--- src/rtl/rram_array_sequencer.sv ---
// rtl/rram_array_sequencer.sv - RRAM crossbar instruction sequencer
// Decodes WRITE/READ/MAC/NOP instructions into timed driver codes and strobes.
module rram_array_sequencer #(
  parameter int ARRAY_SIZE   = 16,
  parameter int ADDR_W       = 4,
  parameter int ADC_BITS     = 3,
  parameter int WR_PULSE_DEF = 4,
  parameter int SENSE_CYC    = 2,
  parameter int PRE_CYC      = 1
) (
  input  logic                           clk,
  input  logic                           rst,
  input  logic                           ins_valid,
  output logic                           ins_ready,
  input  logic [31:0]                    ins_data,
  input  logic                           vec_valid,
  output logic                           vec_ready,
  input  logic [ARRAY_SIZE-1:0]          vec_data,
  output logic                           res_valid,
  input  logic                           res_ready,
  output logic [ARRAY_SIZE*ADC_BITS-1:0] res_data,
  input  logic [ARRAY_SIZE-1:0]          CSA,
  input  logic [ARRAY_SIZE*ADC_BITS-1:0] ADC_CODE,
  output logic [ARRAY_SIZE-1:0]          IN0_WL,
  output logic [ARRAY_SIZE-1:0]          IN1_WL,
  output logic [ARRAY_SIZE-1:0]          IN0_BL,
  output logic [ARRAY_SIZE-1:0]          IN1_BL,
  output logic [ARRAY_SIZE-1:0]          IN0_SL,
  output logic [ARRAY_SIZE-1:0]          IN1_SL,
  output logic                           ENABLE_WL,
  output logic                           ENABLE_BL,
  output logic                           ENABLE_SL,
  output logic                           PRE,
  output logic                           SAEN_CSA,
  output logic                           CLK_EN_ADC,
  output logic                           busy,
  output logic                           err
);
  localparam int RW = ARRAY_SIZE * ADC_BITS;
  localparam logic [ARRAY_SIZE-1:0] ONE = 1;
  localparam logic [3:0] OP_NOP = 4'd0, OP_WRITE = 4'd1, OP_READ = 4'd2, OP_MAC = 4'd3;

  typedef enum logic [3:0] {
    IDLE, WR_SETUP, WR_PULSE, WR_RECOVER, RD_PRE, RD_SENSE, RD_OUT,
    MAC_WAIT, MAC_PRE, MAC_EVAL, MAC_OUT
  } state_t;

  state_t state, state_n;
  logic [7:0] cnt, cnt_n, left, left_n;
  logic [ADDR_W-1:0] row, row_n, col, col_n;
  logic wdata, wdata_n, err_n;
  logic [ARRAY_SIZE-1:0] vec, vec_n, row_oh, col_oh;
  logic [RW-1:0] res_n;
  logic [ARRAY_SIZE-1:0] in0_wl_n, in1_wl_n, in0_bl_n, in1_bl_n, in0_sl_n, in1_sl_n;
  logic en_wl_n, en_bl_n, en_sl_n, pre_n, saen_n, adc_n;
  logic unused_bits;

  assign unused_bits = ^ins_data;

  always_comb begin
    state_n = state;
    cnt_n   = cnt;
    left_n  = left;
    row_n   = row;
    col_n   = col;
    wdata_n = wdata;
    vec_n   = vec;
    res_n   = res_data;
    err_n   = err;
    case (state)
      IDLE: if (ins_valid && ins_ready) begin
        row_n   = ins_data[8 +: ADDR_W];
        col_n   = ins_data[0 +: ADDR_W];
        wdata_n = ins_data[16];
        case (ins_data[31:28])
          OP_NOP: ;
          OP_WRITE: begin
            state_n = WR_SETUP;
            cnt_n   = (ins_data[27:20] == 8'd0) ? 8'(WR_PULSE_DEF - 1) : ins_data[27:20] - 8'd1;
          end
          OP_READ: begin
            state_n = RD_PRE;
            cnt_n   = 8'(PRE_CYC - 1);
          end
          OP_MAC: begin
            state_n = MAC_WAIT;
            left_n  = ins_data[7:0];
          end
          default: err_n = 1'b1;
        endcase
      end
      WR_SETUP:   state_n = WR_PULSE;
      WR_PULSE:   if (cnt == 8'd0) state_n = WR_RECOVER; else cnt_n = cnt - 8'd1;
      WR_RECOVER: state_n = IDLE;
      RD_PRE: if (cnt == 8'd0) begin
        state_n = RD_SENSE;
        cnt_n   = 8'(SENSE_CYC - 1);
      end else cnt_n = cnt - 8'd1;
      RD_SENSE: if (cnt == 8'd0) begin
        state_n = RD_OUT;
        res_n   = '0;
        res_n[ARRAY_SIZE-1:0] = CSA;
      end else cnt_n = cnt - 8'd1;
      RD_OUT: if (res_valid && res_ready) state_n = IDLE;
      MAC_WAIT: if (vec_valid && vec_ready) begin
        vec_n   = vec_data;
        state_n = MAC_PRE;
        cnt_n   = 8'(PRE_CYC - 1);
      end
      MAC_PRE: if (cnt == 8'd0) begin
        state_n = MAC_EVAL;
        cnt_n   = 8'(SENSE_CYC - 1);
      end else cnt_n = cnt - 8'd1;
      MAC_EVAL: if (cnt == 8'd0) begin
        state_n = MAC_OUT;
        res_n   = ADC_CODE;
      end else cnt_n = cnt - 8'd1;
      MAC_OUT: if (res_valid && res_ready) begin
        if (left == 8'd0) state_n = IDLE;
        else begin
          left_n  = left - 8'd1;
          state_n = MAC_WAIT;
        end
      end
      default: state_n = IDLE;
    endcase

    // Outputs are decoded from the state being entered so they can be registered.
    row_oh = (32'(row_n) < ARRAY_SIZE) ? (ONE << row_n) : '0;
    col_oh = (32'(col_n) < ARRAY_SIZE) ? (ONE << col_n) : '0;
    in0_wl_n = '1;
    in1_wl_n = '1;
    in0_bl_n = '1;
    in1_bl_n = '1;
    in0_sl_n = '1;
    in1_sl_n = '1;
    en_wl_n  = 1'b0;
    en_bl_n  = 1'b0;
    en_sl_n  = 1'b0;
    pre_n    = 1'b1;
    saen_n   = 1'b0;
    adc_n    = 1'b0;
    case (state_n)
      WR_SETUP, WR_PULSE: begin
        in0_wl_n = ~row_oh;
        if (wdata_n) begin
          in0_bl_n = ~col_oh;
          in1_bl_n = ~col_oh;
        end else in0_sl_n = ~col_oh;
        en_wl_n = (state_n == WR_PULSE);
        en_bl_n = en_wl_n;
        en_sl_n = en_wl_n;
      end
      RD_PRE, RD_SENSE: begin
        in0_wl_n = ~row_oh;
        in1_wl_n = ~row_oh;
        in0_bl_n = '0;
        pre_n    = (state_n != RD_PRE);
        en_wl_n  = (state_n == RD_SENSE);
        en_bl_n  = en_wl_n;
        saen_n   = en_wl_n;
      end
      MAC_PRE, MAC_EVAL: begin
        in0_wl_n = ~vec_n;
        in0_bl_n = '0;
        pre_n    = (state_n != MAC_PRE);
        en_wl_n  = (state_n == MAC_EVAL);
        en_bl_n  = en_wl_n;
        adc_n    = en_wl_n;
      end
      default: ;
    endcase
  end

  always_ff @(posedge clk or negedge rst) begin
    if (!rst) begin
      state      <= IDLE;
      cnt        <= '0;
      left       <= '0;
      row        <= '0;
      col        <= '0;
      wdata      <= 1'b0;
      vec        <= '0;
      ins_ready  <= 1'b1;
      vec_ready  <= 1'b0;
      res_valid  <= 1'b0;
      res_data   <= '0;
      busy       <= 1'b0;
      err        <= 1'b0;
      IN0_WL     <= '1;
      IN1_WL     <= '1;
      IN0_BL     <= '1;
      IN1_BL     <= '1;
      IN0_SL     <= '1;
      IN1_SL     <= '1;
      ENABLE_WL  <= 1'b0;
      ENABLE_BL  <= 1'b0;
      ENABLE_SL  <= 1'b0;
      PRE        <= 1'b1;
      SAEN_CSA   <= 1'b0;
      CLK_EN_ADC <= 1'b0;
    end else begin
      state      <= state_n;
      cnt        <= cnt_n;
      left       <= left_n;
      row        <= row_n;
      col        <= col_n;
      wdata      <= wdata_n;
      vec        <= vec_n;
      ins_ready  <= (state_n == IDLE);
      vec_ready  <= (state_n == MAC_WAIT);
      res_valid  <= (state_n == RD_OUT) || (state_n == MAC_OUT);
      res_data   <= res_n;
      busy       <= (state_n != IDLE);
      err        <= err_n;
      IN0_WL     <= in0_wl_n;
      IN1_WL     <= in1_wl_n;
      IN0_BL     <= in0_bl_n;
      IN1_BL     <= in1_bl_n;
      IN0_SL     <= in0_sl_n;
      IN1_SL     <= in1_sl_n;
      ENABLE_WL  <= en_wl_n;
      ENABLE_BL  <= en_bl_n;
      ENABLE_SL  <= en_sl_n;
      PRE        <= pre_n;
      SAEN_CSA   <= saen_n;
      CLK_EN_ADC <= adc_n;
    end
  end
endmodule
--- config.mk ---
export PLATFORM = asap7
export DESIGN_NAME = rram_array_sequencer
export DESIGN_NICKNAME = d
export VERILOG_FILES = /design/src/rtl/rram_array_sequencer.sv
export SDC_FILE = /design/constraint.sdc
export NUM_CORES = 1
export LEC_CHECK = 0
export BUFFER_PORTS_ARGS = -buffer_cell BUFx2_ASAP7_75t_R
export CAP_MARGIN = 15
export CELL_PAD_IN_SITES_DETAIL_PLACEMENT = 1
export CELL_PAD_IN_SITES_GLOBAL_PLACEMENT = 1
export CORE_ASPECT_RATIO = 0.75
export CORE_MARGIN = 1
export CORE_UTILIZATION = 30
export CORNER = BC
export CTS_BUF_LIST = BUFx4_ASAP7_75t_R BUFx8_ASAP7_75t_R
export DETAILED_ROUTE_END_ITERATION = 12
export HOLD_SLACK_MARGIN = 12.0
export PLACE_DENSITY_LB_ADDON = 0.1
export RECOVER_POWER = 100
export SLEW_MARGIN = 10
export SYNTH_ARGS = -nofsm -noshare
export SYNTH_HDL_FRONTEND = slang
export SYNTH_SLANG_ARGS = --single-unit
--- constraint.sdc ---
# times in ps, capacitances in fF
create_clock -name clk -period 570 [get_ports clk]
set_clock_uncertainty 10 [all_clocks]
set_input_delay 57 -clock clk [delete_from_list [all_inputs] [get_ports clk]]
set_output_delay 57 -clock clk [all_outputs]
set_load 10 [all_outputs]
==> results of run 1 <==
-- cell type report --
cell class / count / share of cell area (%)
tie cells: 199 / 5.33
clock inverters: 10 / 0.777
flip-flops and latches: 183 / 42.5
clock buffers: 22 / 2.18
inverters: 186 / 4.99
repair buffers: 280 / 12.5
multi-input cells: 475 / 29.4
well taps: 132 / 2.36
-- routing by layer --
layer,wire [microns],vias to the layer above,GRT usage [%]
M6,0,0,0
M7,0,-,0
M1,-,3574,-
M3,1460,425,13.4
M5,216,0,3.31
M2,1420,5258,18.4
M4,216,216,2.94
-- metrics by stage --
step                      cells  instance area, sq um  worst slack [ps]
after floorplan            1107                   139               275
after global routing       1487                   163               144
after global placement     1429                   157               160
final                      1487                   163               160
after detailed placement   1429                   157               161
after CTS                  1483                   163               157
-- power by group through the flow --
stage          clock (mW)  sequential, mW  combinational, mW
2_1_floorplan           0           0.577              0.600
5_1_grt             0.376           0.583              0.731
6_report            0.353           0.579              0.697
3_3_place_gp            0           0.590              0.697
4_1_cts             0.361           0.579              0.704
3_5_place_dp            0           0.590              0.699
-- critical path: stages, from the launching register on --
cell         delay [ps]
DFFASRHQNx1          76
XOR2x2               39
AND3x1               23
AND2x2               58
OR5x1                58
AO21x1               81
AO221x1              38
-- synth_stat cells (10+ instances only) --
library cell and count:
AND2x2 20, OR3x1 31, INVx1 185, NAND2x1 102, DFFASRHQNx1 183, AO221x1 16, AO21x1 49, AND3x1 50
NOR2x1 25, OR2x2 12, OAI21x1 15, OA21x2 48, AND4x1 10, BUFx2 52, OA211x2 22, AOI21x1 22
-- flip-flops by register name, summed over array words and instances, names as in the netlist, 4 cells and up --
signal	flops
IN0_BL	16
IN0_SL	16
cnt	8
IN1_WL	16
row	4
col	4
state	4
vec	16
left	8
IN1_BL	16
IN0_WL	16
res_data	48
-- logic make-up after synthesis --
kind of cell | count (synthesis) | share of synthesized area (%)
xor+xnor | 9 | 1.10
other cells | 1 | 0.0335
flops | 183 | 53.1
simple gates | 267 | 18.8
fa+ha+maj | 1 | 0.100
compound gates | 198 | 16.7
buf+inv | 250 | 10.2
-- worst max path at each step --
stage / from / slack [ps] / cells after the start / endpoint
2_1_floorplan: cnt[0] / 275 / 9 / IN0_BL[11]
3_3_place_gp: state[3] / 160 / 7 / IN0_BL[1]
3_5_place_dp: state[3] / 161 / 7 / IN0_BL[1]
4_1_cts: state[3] / 157 / 7 / IN0_BL[1]
5_1_grt: state[3] / 144 / 6 / IN0_WL[4]
6_report: state[3] / 160 / 6 / IN0_WL[4]
==> flow_metrics.py, run 1 <==
metrics = {
    "die": {
        "io_pins": 272,
        "dieHeight_microns": 20.1,
        "fp.dieW_microns": 26.1,
        "core.rowCount": 66,
        "dieArea_sq_um": 524,
        "start_util_pct": 30.5,
        "core_region_area_sq_um": 428,
    },
    "cells_and_area": {
        "fillers": 2689,
        "fin_util_pct": 38.1,
        "nNetsFinal": 1459,
        "layout_commonest_cell": "BUFx2",
        "drive_gt1_share_pct": 31.8,
        "synthToLayoutAreaGrowth_pct": 24.8,
        "multi_input_area_sq_um": 47.9,
        "ff_latch_area_sq_um": 69.4,
        "diodes": 0,
        "layout_common_cells": "280 x BUFx2, 199 x TIEHIx1, 185 x INVx1",
    },
    "cts": {
        "ctsResizeCount": 0,
        "clk_transition_reported_paths_ps": 15,
        "cts_root_buf": "BUFx8",
        "cts_buffer_depth": 2,
        "htreeDepth": 4,
        "cts_buffers": 17,
        "cts.sinks": 183,
        "clk_latency_ps": 52,
        "cts_hold_buf": 22,
        "cts_tree": "done",
        "postCtsSetupRepairBufs": 0,
    },
    "placed_design": {
        "place_hpwl_mm": 2.47,
        "globalplace.congestion": 0.552,
        "portBuffers": 248,
    },
    "drt": {
        "vias": 9473,
        "vias_per_cell": 6.37,
        "drt_iter0_markers": 216,
        "drcViolationCount": 0,
        "routed_wl_mm": 3.31,
        "routedWlPerCell_microns": 2.22,
        "first_pass_iters": 5,
        "drtAntennaViolNets": 0,
    },
    "pwr": {
        "net-switching-power_mw": 0.699,
        "power_mw": 1.63,
        "pwr-share-seq_pct": 35.5,
        "p_int_mw": 0.930,
        "p_comb_share_pct": 42.8,
        "power.density_nw_per_um2": 9980,
        "clockPowerShare_pct": 21.7,
        "peakVddDrop_uv": 2480,
        "p_leak_nw": 90.1,
        "swShare_pct": 42.9,
    },
    "setup_path": {
        "r2r-end": "IN0_WL[4]",
        "r2r_start": "state[3]",
        "worstPathRequired_ps": 596,
        "reg2reg_slack_ps": 160,
        "cp-start-kind": "register",
        "critPathKind": "reg -> reg",
        "ff2ff_path_depth": 6,
        "cp_max_fo": 49,
        "crit_arrival_ps": 436,
        "worstSetupEndpointType": "register",
    },
    "sta": {
        "min_period_ps": 410,
        "slew_headroom_pct": -3.26,
        "tns_ps": 0,
        "final-hold-violation-count": 0,
        "rsz0062_at_grt": "no",
        "fin_hold_ws_ps": 16.7,
        "finalCritPeriodShare_pct": 72.0,
        "setup_viol": 0,
        "max_freq_ghz": 2.44,
        "worst_slew_pin_slew_ps": 330,
        "slew_violations": 16,
    },
    "yosys": {
        "avgSynthCellArea_sq_um": 0.144,
        "synth_top_area_share_pct": 53.1,
        "syn-cell-area_sq_um": 131,
        "postSynthCellCount": 909,
        "yosysWarningCount": 1,
        "synth.distinct_cells": 39,
        "ys_async_sr_fraction_pct": 100,
        "synth_top_flop_cell": "DFFASRHQNx1",
        "synthTopCellsByArea": "DFFASRHQNx1 53%, NAND2x1 6.8%, INVx1 6.2%",
        "ys_seq_area_share_pct": 53.1,
        "ys_seq_elements": 183,
        "synth_area_leader_cell": "DFFASRHQNx1",
    },
    "run_status": {
        "status": "complete, but fails checks",
        "violations": "slew limit",
    },
    "global_routing": {
        "grt_usage_pct": 7.65,
        "grt_pass1_wl_mm": 5.00,
        "grt-ovfl-total": 0,
        "grt_max_degree": 64,
        "grt_pass1_vias": 8814,
    },
    "worst_hold_path": {
        "hold_end": "res_data[47]",
        "hp-start": "ADC_CODE[47]",
        "min_path_type": "in -> reg",
        "worstHoldPathCells": 3,
    },
    "job": {
        "cap_violations": 0,
    },
}
Power figures use the tool's default switching activity.
==> run 2, diff against run 1 <==
--- a/config.mk
+++ b/config.mk
@@ -5,6 +5,7 @@
 export SDC_FILE = /design/constraint.sdc
 export NUM_CORES = 1
 export LEC_CHECK = 0
+export ABC_AREA = 1
 export BUFFER_PORTS_ARGS = -buffer_cell BUFx2_ASAP7_75t_R
 export CAP_MARGIN = 15
 export CELL_PAD_IN_SITES_DETAIL_PLACEMENT = 1
==> constraint.sdc (replaced) <==
# times in ps, capacitances in fF
create_clock -name clk -period 400 [get_ports clk]
set_clock_uncertainty 10 [all_clocks]
set_input_delay 40 -clock clk [delete_from_list [all_inputs] [get_ports clk]]
set_output_delay 40 -clock clk [all_outputs]
set_load 10 [all_outputs]
==> flow_metrics.py, run 2 <==
metrics = {
    "run_status": {
        "status": "complete, no violations",
    },
    "placed_design": {
        "globalplace.congestion": 0.560,
        "portBuffers": 248,
        "place_hpwl_mm": 2.56,
        "place_area_sq_um": 167,
    },
    "die": {
        "io_pins": 272,
        "core.rowCount": 68,
        "start_util_pct": 30.5,
        "fp.dieW_microns": 26.9,
        "dieHeight_microns": 20.7,
        "dieArea_sq_um": 555,
        "core_region_area_sq_um": 456,
    },
    "cts": {
        "cts_root_buf": "BUFx8",
        "htreeDepth": 4,
        "clk_latency_ps": 52,
        "ctsResizeCount": 0,
        "cts_buffers": 17,
        "clk_transition_reported_paths_ps": 15,
        "cts_tree": "done",
        "cts_buffer_depth": 2,
        "cts.sinks": 183,
        "postCtsSetupRepairBufs": 0,
    },
    "sta": {
        "rsz0062_at_grt": "no",
        "min_period_ps": 370,
        "setup_viol": 0,
        "slew_violations": 0,
        "max_freq_ghz": 2.70,
        "tns_ps": 0,
        "worst_slew_pin_slew_ps": 180,
        "final-hold-violation-count": 0,
        "slew_headroom_pct": 43.8,
        "finalCritPeriodShare_pct": 92.6,
    },
    "drt": {
        "drt_iter0_markers": 212,
        "routed_wl_mm": 3.50,
        "first_pass_iters": 3,
        "drtAntennaViolNets": 0,
        "vias": 10600,
        "vias_per_cell": 5.99,
        "drcViolationCount": 0,
        "routedWlPerCell_microns": 1.98,
    },
    "job": {
        "cap_violations": 0,
    },
    "cells_and_area": {
        "largest_reg_flops": 48,
        "layout_common_cells": "429 x BUFx2, 199 x TIEHIx1, 198 x INVx1",
        "multi_input_area_sq_um": 55.5,
        "ff_latch_area_sq_um": 69.4,
        "fin_util_pct": 40.2,
        "diodes": 0,
        "largest-register": "res_data",
        "layout_commonest_cell": "BUFx2",
        "drive_gt1_share_pct": 36.0,
        "final_cell_area_sq_um": 183,
        "nNetsFinal": 1733,
        "synthToLayoutAreaGrowth_pct": 31.8,
        "fillers": 3018,
    },
    "yosys": {
        "synth_top_area_share_pct": 49.9,
        "yosys-top-cells-count": "193 x INVx1, 186 x NAND2x1, 183 x DFFASRHQNx1, 85 x AO21x1, 65 x AND3x1",
        "ys_seq_area_share_pct": 49.9,
        "synth_area_leader_cell": "DFFASRHQNx1",
        "ys_async_sr_fraction_pct": 100,
        "syn-cell-area_sq_um": 139,
        "postSynthCellCount": 1022,
        "avgSynthCellArea_sq_um": 0.136,
        "yosys.cell_count.top_type": "INVx1",
        "synth.distinct_cells": 32,
        "synth_top_flop_cell": "DFFASRHQNx1",
        "ys_seq_elements": 183,
        "yosysWarningCount": 1,
        "synthTopCellsByArea": "DFFASRHQNx1 50%, NAND2x1 12%, INVx1 6.1%",
    },
    "pwr": {
        "net-switching-power_mw": 1.75,
        "p_int_mw": 1.73,
        "p_leak_nw": 99.4,
        "p_comb_share_pct": 58.6,
        "pwr-share-seq_pct": 26.3,
        "peakVddDrop_uv": 5850,
        "power.density_nw_per_um2": 19000,
        "power_mw": 3.48,
        "swShare_pct": 50.3,
        "clockPowerShare_pct": 15.1,
    },
    "global_routing": {
        "grt_pass1_wl_mm": 5.42,
        "grt_max_degree": 50,
        "grt-ovfl-total": 0,
        "grt_pass1_vias": 10300,
        "grt_usage_pct": 7.70,
    },
    "setup_path": {
        "crit_arrival_ps": 397,
        "critPathKind": "reg -> reg",
        "cp-start-kind": "register",
        "worstPathRequired_ps": 427,
        "reg2reg_slack_ps": 30,
        "cp_max_fo": 49,
        "worstSetupEndpointType": "register",
    },
    "worst_hold_path": {
        "min_path_type": "in -> reg",
    },
}
[run 2: cell count changes in the layout (fill, tap and decap cells not counted), sizes merged, moves of 12 or more]
cell,before,now
AND2,20,37
AND3,51,65
AND4,12,0
AO21,50,85
AO221,16,1
BUF,302,459
INV,194,211
NAND2,103,203
NOR2,25,53
OA21,48,31
OA211,22,0
OAI21,15,28
OR3,31,0
[run 2: cell families (layout without fill, tap and decap cells)]
family / Yosys count / count (layout) / synth area share, %
buffers and inverters: 262 / 671 / 9.91
XOR/XNOR: 5 / 5 / 0.576
AO/OA/AOI/OAI: 175 / 175 / 12.9
flip-flops: 183 / 183 / 49.9
AND/OR/NAND/NOR: 396 / 396 / 26.7
other: 1 / 199 / 0.0314
[run 2: layout make-up]
cell class / count / area share, %
tie cells: 199 / 4.75
inverters: 203 / 4.90
flip-flops and latches: 183 / 37.8
clock buffers: 23 / 2.07
repair buffers: 436 / 17.4
clock inverters: 9 / 0.564
well taps: 136 / 2.16
multi-input cells: 576 / 30.3
[run 2: repair_timing]
item,CTS,global route
hold endpoints to repair,132,3
endpoints found under the setup margin,0,0
hold buffers,167,3
[run 2: final timing paths]
kind / end / start / cells past startpoint
worst max-delay path: res_data[30] / state[1] / 9
worst min-delay path: vec[5] / vec_data[5] / 4
worst max register to register: res_data[30] / state[1] / 9
worst min register to register: left[1] / left[1] / 1
max in group asynchronous: IN0_BL[7] / rst / 5
min in group asynchronous: IN0_WL[15] / rst / 3
[run 2: worst max-delay path, cell delays in order, from the launching register on]
cell and delay (ps):
DFFASRHQNx1 68, INVx1 24, NOR2x2 30, AND2x2 27, NAND2x1 13, BUFx2 49
INVx1 18, BUFx3 43, AND3x1 31, AO21x1 12
[run 2: metrics by stage]
| step | hold WS, ps | worst slack, ps | cells |
|---|---|---|---|
| final | 16.2 | 29.5 | 1765 |
| after floorplan | 4.21 | 93.5 | 1220 |
| after global routing | 12.0 | 12.7 | 1765 |
| after global placement | 27.3 | 47.8 | 1563 |
| after detailed placement | 27.6 | 45.9 | 1563 |
| after CTS | 12.6 | 42.5 | 1762 |
[run 2: layer usage]
| metal | vias to the layer above | global-route usage, % | wire (microns) |
|---|---|---|---|
| M7 | - | 0 | 0 |
| M6 | 0 | 0 | 0 |
| M5 | 0 | 3.34 | 230 |
| M4 | 228 | 2.27 | 176 |
| M3 | 461 | 14.7 | 1650 |
| M2 | 5780 | 17.6 | 1440 |
| M1 | 4099 | - | - |
[run 2: power groups by stage]
stage	Sequential (mW)	Clock, mW	Combinational (mW)
after floorplan	0.914	0	1.79
after global placement	0.934	0	2.04
after detailed placement	0.934	0	2.05
after global routing	0.924	0.557	2.14
final	0.916	0.524	2.04
after CTS	0.920	0.537	2.09
==> run 3, diff against run 2 <==
--- a/config.mk
+++ b/config.mk
@@ -12,7 +12,7 @@
 export CELL_PAD_IN_SITES_GLOBAL_PLACEMENT = 1
 export CORE_ASPECT_RATIO = 0.75
 export CORE_MARGIN = 1
-export CORE_UTILIZATION = 30
+export CORE_UTILIZATION = 44
 export CORNER = BC
 export CTS_BUF_LIST = BUFx4_ASAP7_75t_R BUFx8_ASAP7_75t_R
 export DETAILED_ROUTE_END_ITERATION = 12
==> flow_metrics.py, run 3 (synthesis gave the netlist of run 2 again) <==
metrics = {
    "placed_design": {
        "globalplace.congestion": 0.535,
        "portBuffers": 248,
        "place_hpwl_mm": 2.42,
    },
    "global_routing": {
        "grt_usage_pct": 11.0,
        "grt_pass1_wl_mm": 5.54,
        "grt_max_degree": 63,
        "grt-ovfl-total": 0,
        "grt_pass1_vias": 11000,
    },
    "cells_and_area": {
        "layout_common_cells": "489 x BUFx2, 199 x TIEHIx1, 195 x INVx1",
        "largest_reg_flops": 48,
        "fillers": 2506,
        "synthToLayoutAreaGrowth_pct": 34.4,
        "largest-register": "res_data",
        "layout_commonest_cell": "BUFx2",
        "nNetsFinal": 1790,
        "diodes": 0,
        "drive_gt1_share_pct": 38.5,
    },
    "drt": {
        "dr_wl_m4_microns": 225,
        "drt_iter0_markers": 208,
        "routedWlPerCell_microns": 1.96,
        "first_pass_iters": 4,
        "wl_m3_mm": 1.79,
        "drtAntennaViolNets": 0,
        "drcViolationCount": 0,
        "routed_wl_mm": 3.53,
        "vias_per_cell": 6.14,
        "wl_m2_mm": 1.33,
        "top_layer_used": "M5",
        "vias": 11000,
    },
    "worst_hold_path": {
        "min_path_type": "in -> reg",
        "hold_end": "res_data[33]",
        "hp-start": "ADC_CODE[33]",
        "worstHoldPathCells": 5,
    },
    "sta": {
        "worst_slew_pin_slew_ps": 314,
        "setup_viol": 0,
        "rsz0062_at_grt": "no",
        "max_freq_ghz": 2.65,
        "slew_headroom_pct": 1.84,
        "final-hold-violation-count": 0,
        "min_period_ps": 377,
        "finalCritPeriodShare_pct": 94.2,
        "tns_ps": 0,
        "slew_violations": 0,
    },
    "pwr": {
        "power.density_nw_per_um2": 18700,
        "p_leak_nw": 103,
        "power_mw": 3.49,
        "peakVddDrop_uv": 11200,
    },
    "setup_path": {
        "cp_num_cells": 11,
        "crit_top_cell": "NOR2x2",
        "crit_chain": "INVx2, NOR2x2, NAND2x2, NOR2x2, NAND2x1, NAND3x2, NOR2x2, AND2x2, BUFx2, NAND2x1, NAND3x1",
        "ff2ff_path_depth": 11,
        "cp.buffers_inverters": 2,
        "r2r_start": "state[2]",
        "worstSetupEndpointType": "register",
        "crit_arrival_ps": 412,
        "reg2reg_slack_ps": 23,
        "cp_max_fo": 21,
        "critPathKind": "reg -> reg",
        "worstPathRequired_ps": 435,
        "r2r-end": "ENABLE_BL",
        "critPathMaxStageDelay_ps": 56,
        "slowest_stage": "DFFASRHQNx1",
        "crit_family": "simple AND/OR/NAND/NOR gates",
        "cp-start-kind": "register",
    },
    "die": {
        "core_region_area_sq_um": 309,
        "dieArea_sq_um": 392,
        "io_pins": 272,
        "core.rowCount": 56,
        "fp.dieW_microns": 22.5,
        "dieHeight_microns": 17.4,
        "start_util_pct": 45.0,
    },
    "job": {
        "cap_violations": 0,
    },
    "cts": {
        "clk_transition_reported_paths_ps": 18,
        "cts_buffers": 17,
        "htreeDepth": 4,
        "postCtsSetupRepairBufs": 0,
        "cts_root_buf": "BUFx4",
        "cts.sinks": 183,
        "clk_latency_ps": 60,
        "cts_buffer_depth": 2,
        "ctsResizeCount": 0,
        "cts_tree": "done",
    },
    "run_status": {
        "status": "complete, no violations",
    },
}
## run 3: layout make-up
type                            instances  area (sq um)  share of cell area, %
Sequential cell                       183          69.4                   37.1
Multi-Input combinational cell        576          55.8                   29.8
Timing Repair Buffer                  493          36.1                   19.3
Inverter                              203          9.03                   4.83
Tie cell                              199          8.70                   4.66
Tap cell                              112          3.27                   1.75
Clock buffer                           19          3.25                   1.74
Clock inverter                         12          1.52                  0.811
## run 3: routing by layer
layer | vias up | global-route usage (%)
M1 | 4212 | -
M2 | 6071 | 24.1
M3 | 540 | 23.5
M4 | 209 | 2.72
M5 | 0 | 3.34
M6 | 0 | 0
M7 | - | 0
## run 3: worst register-to-register path, delay by kind of cell, from the launching register on
| kind | cells | stage delay (ps) |
|---|---|---|
| buf+inv | 2 | 63 |
| flops | 1 | 56 |
| simple gates | 9 | 234 |
## run 3: timing repair
item                       CTS  global route
hold buffers               227             4
setup endpoints to repair    0             0
hold endpoints to repair   141             4
## run 3: worst max-delay path by stage
stage,from,to,slack (ps)
finish,state[2],ENABLE_BL,23
global route,state[2],IN0_BL[0],6
detailed placement,state[2],IN0_SL[0],39
global placement,state[2],IN0_SL[14],42
CTS,state[2],IN0_SL[15],34
floorplan,vec_ready,IN0_BL[10],94
## run 3: power by group
part | internal, mW | leakage, nW | switching, mW | total [mW]
Combinational | 0.665 | 77.8 | 1.41 | 2.08
Clock | 0.230 | 3.65 | 0.265 | 0.495
Sequential | 0.829 | 21.6 | 0.0897 | 0.919
## run 3: metrics by stage
stage	util, %	worst slack (ps)	std cells	hold WS [ps]	instance area (sq um)
2_1_floorplan	-	93.5	1220	4.21	148
3_3_place_gp	53.6	41.9	1535	27.3	166
3_5_place_dp	53.6	39.1	1535	28.2	166
4_1_cts	60.5	34.2	1793	12.1	187
5_1_grt	60.4	6.11	1797	12.0	187
6_report	60.4	23.0	1797	14.5	187
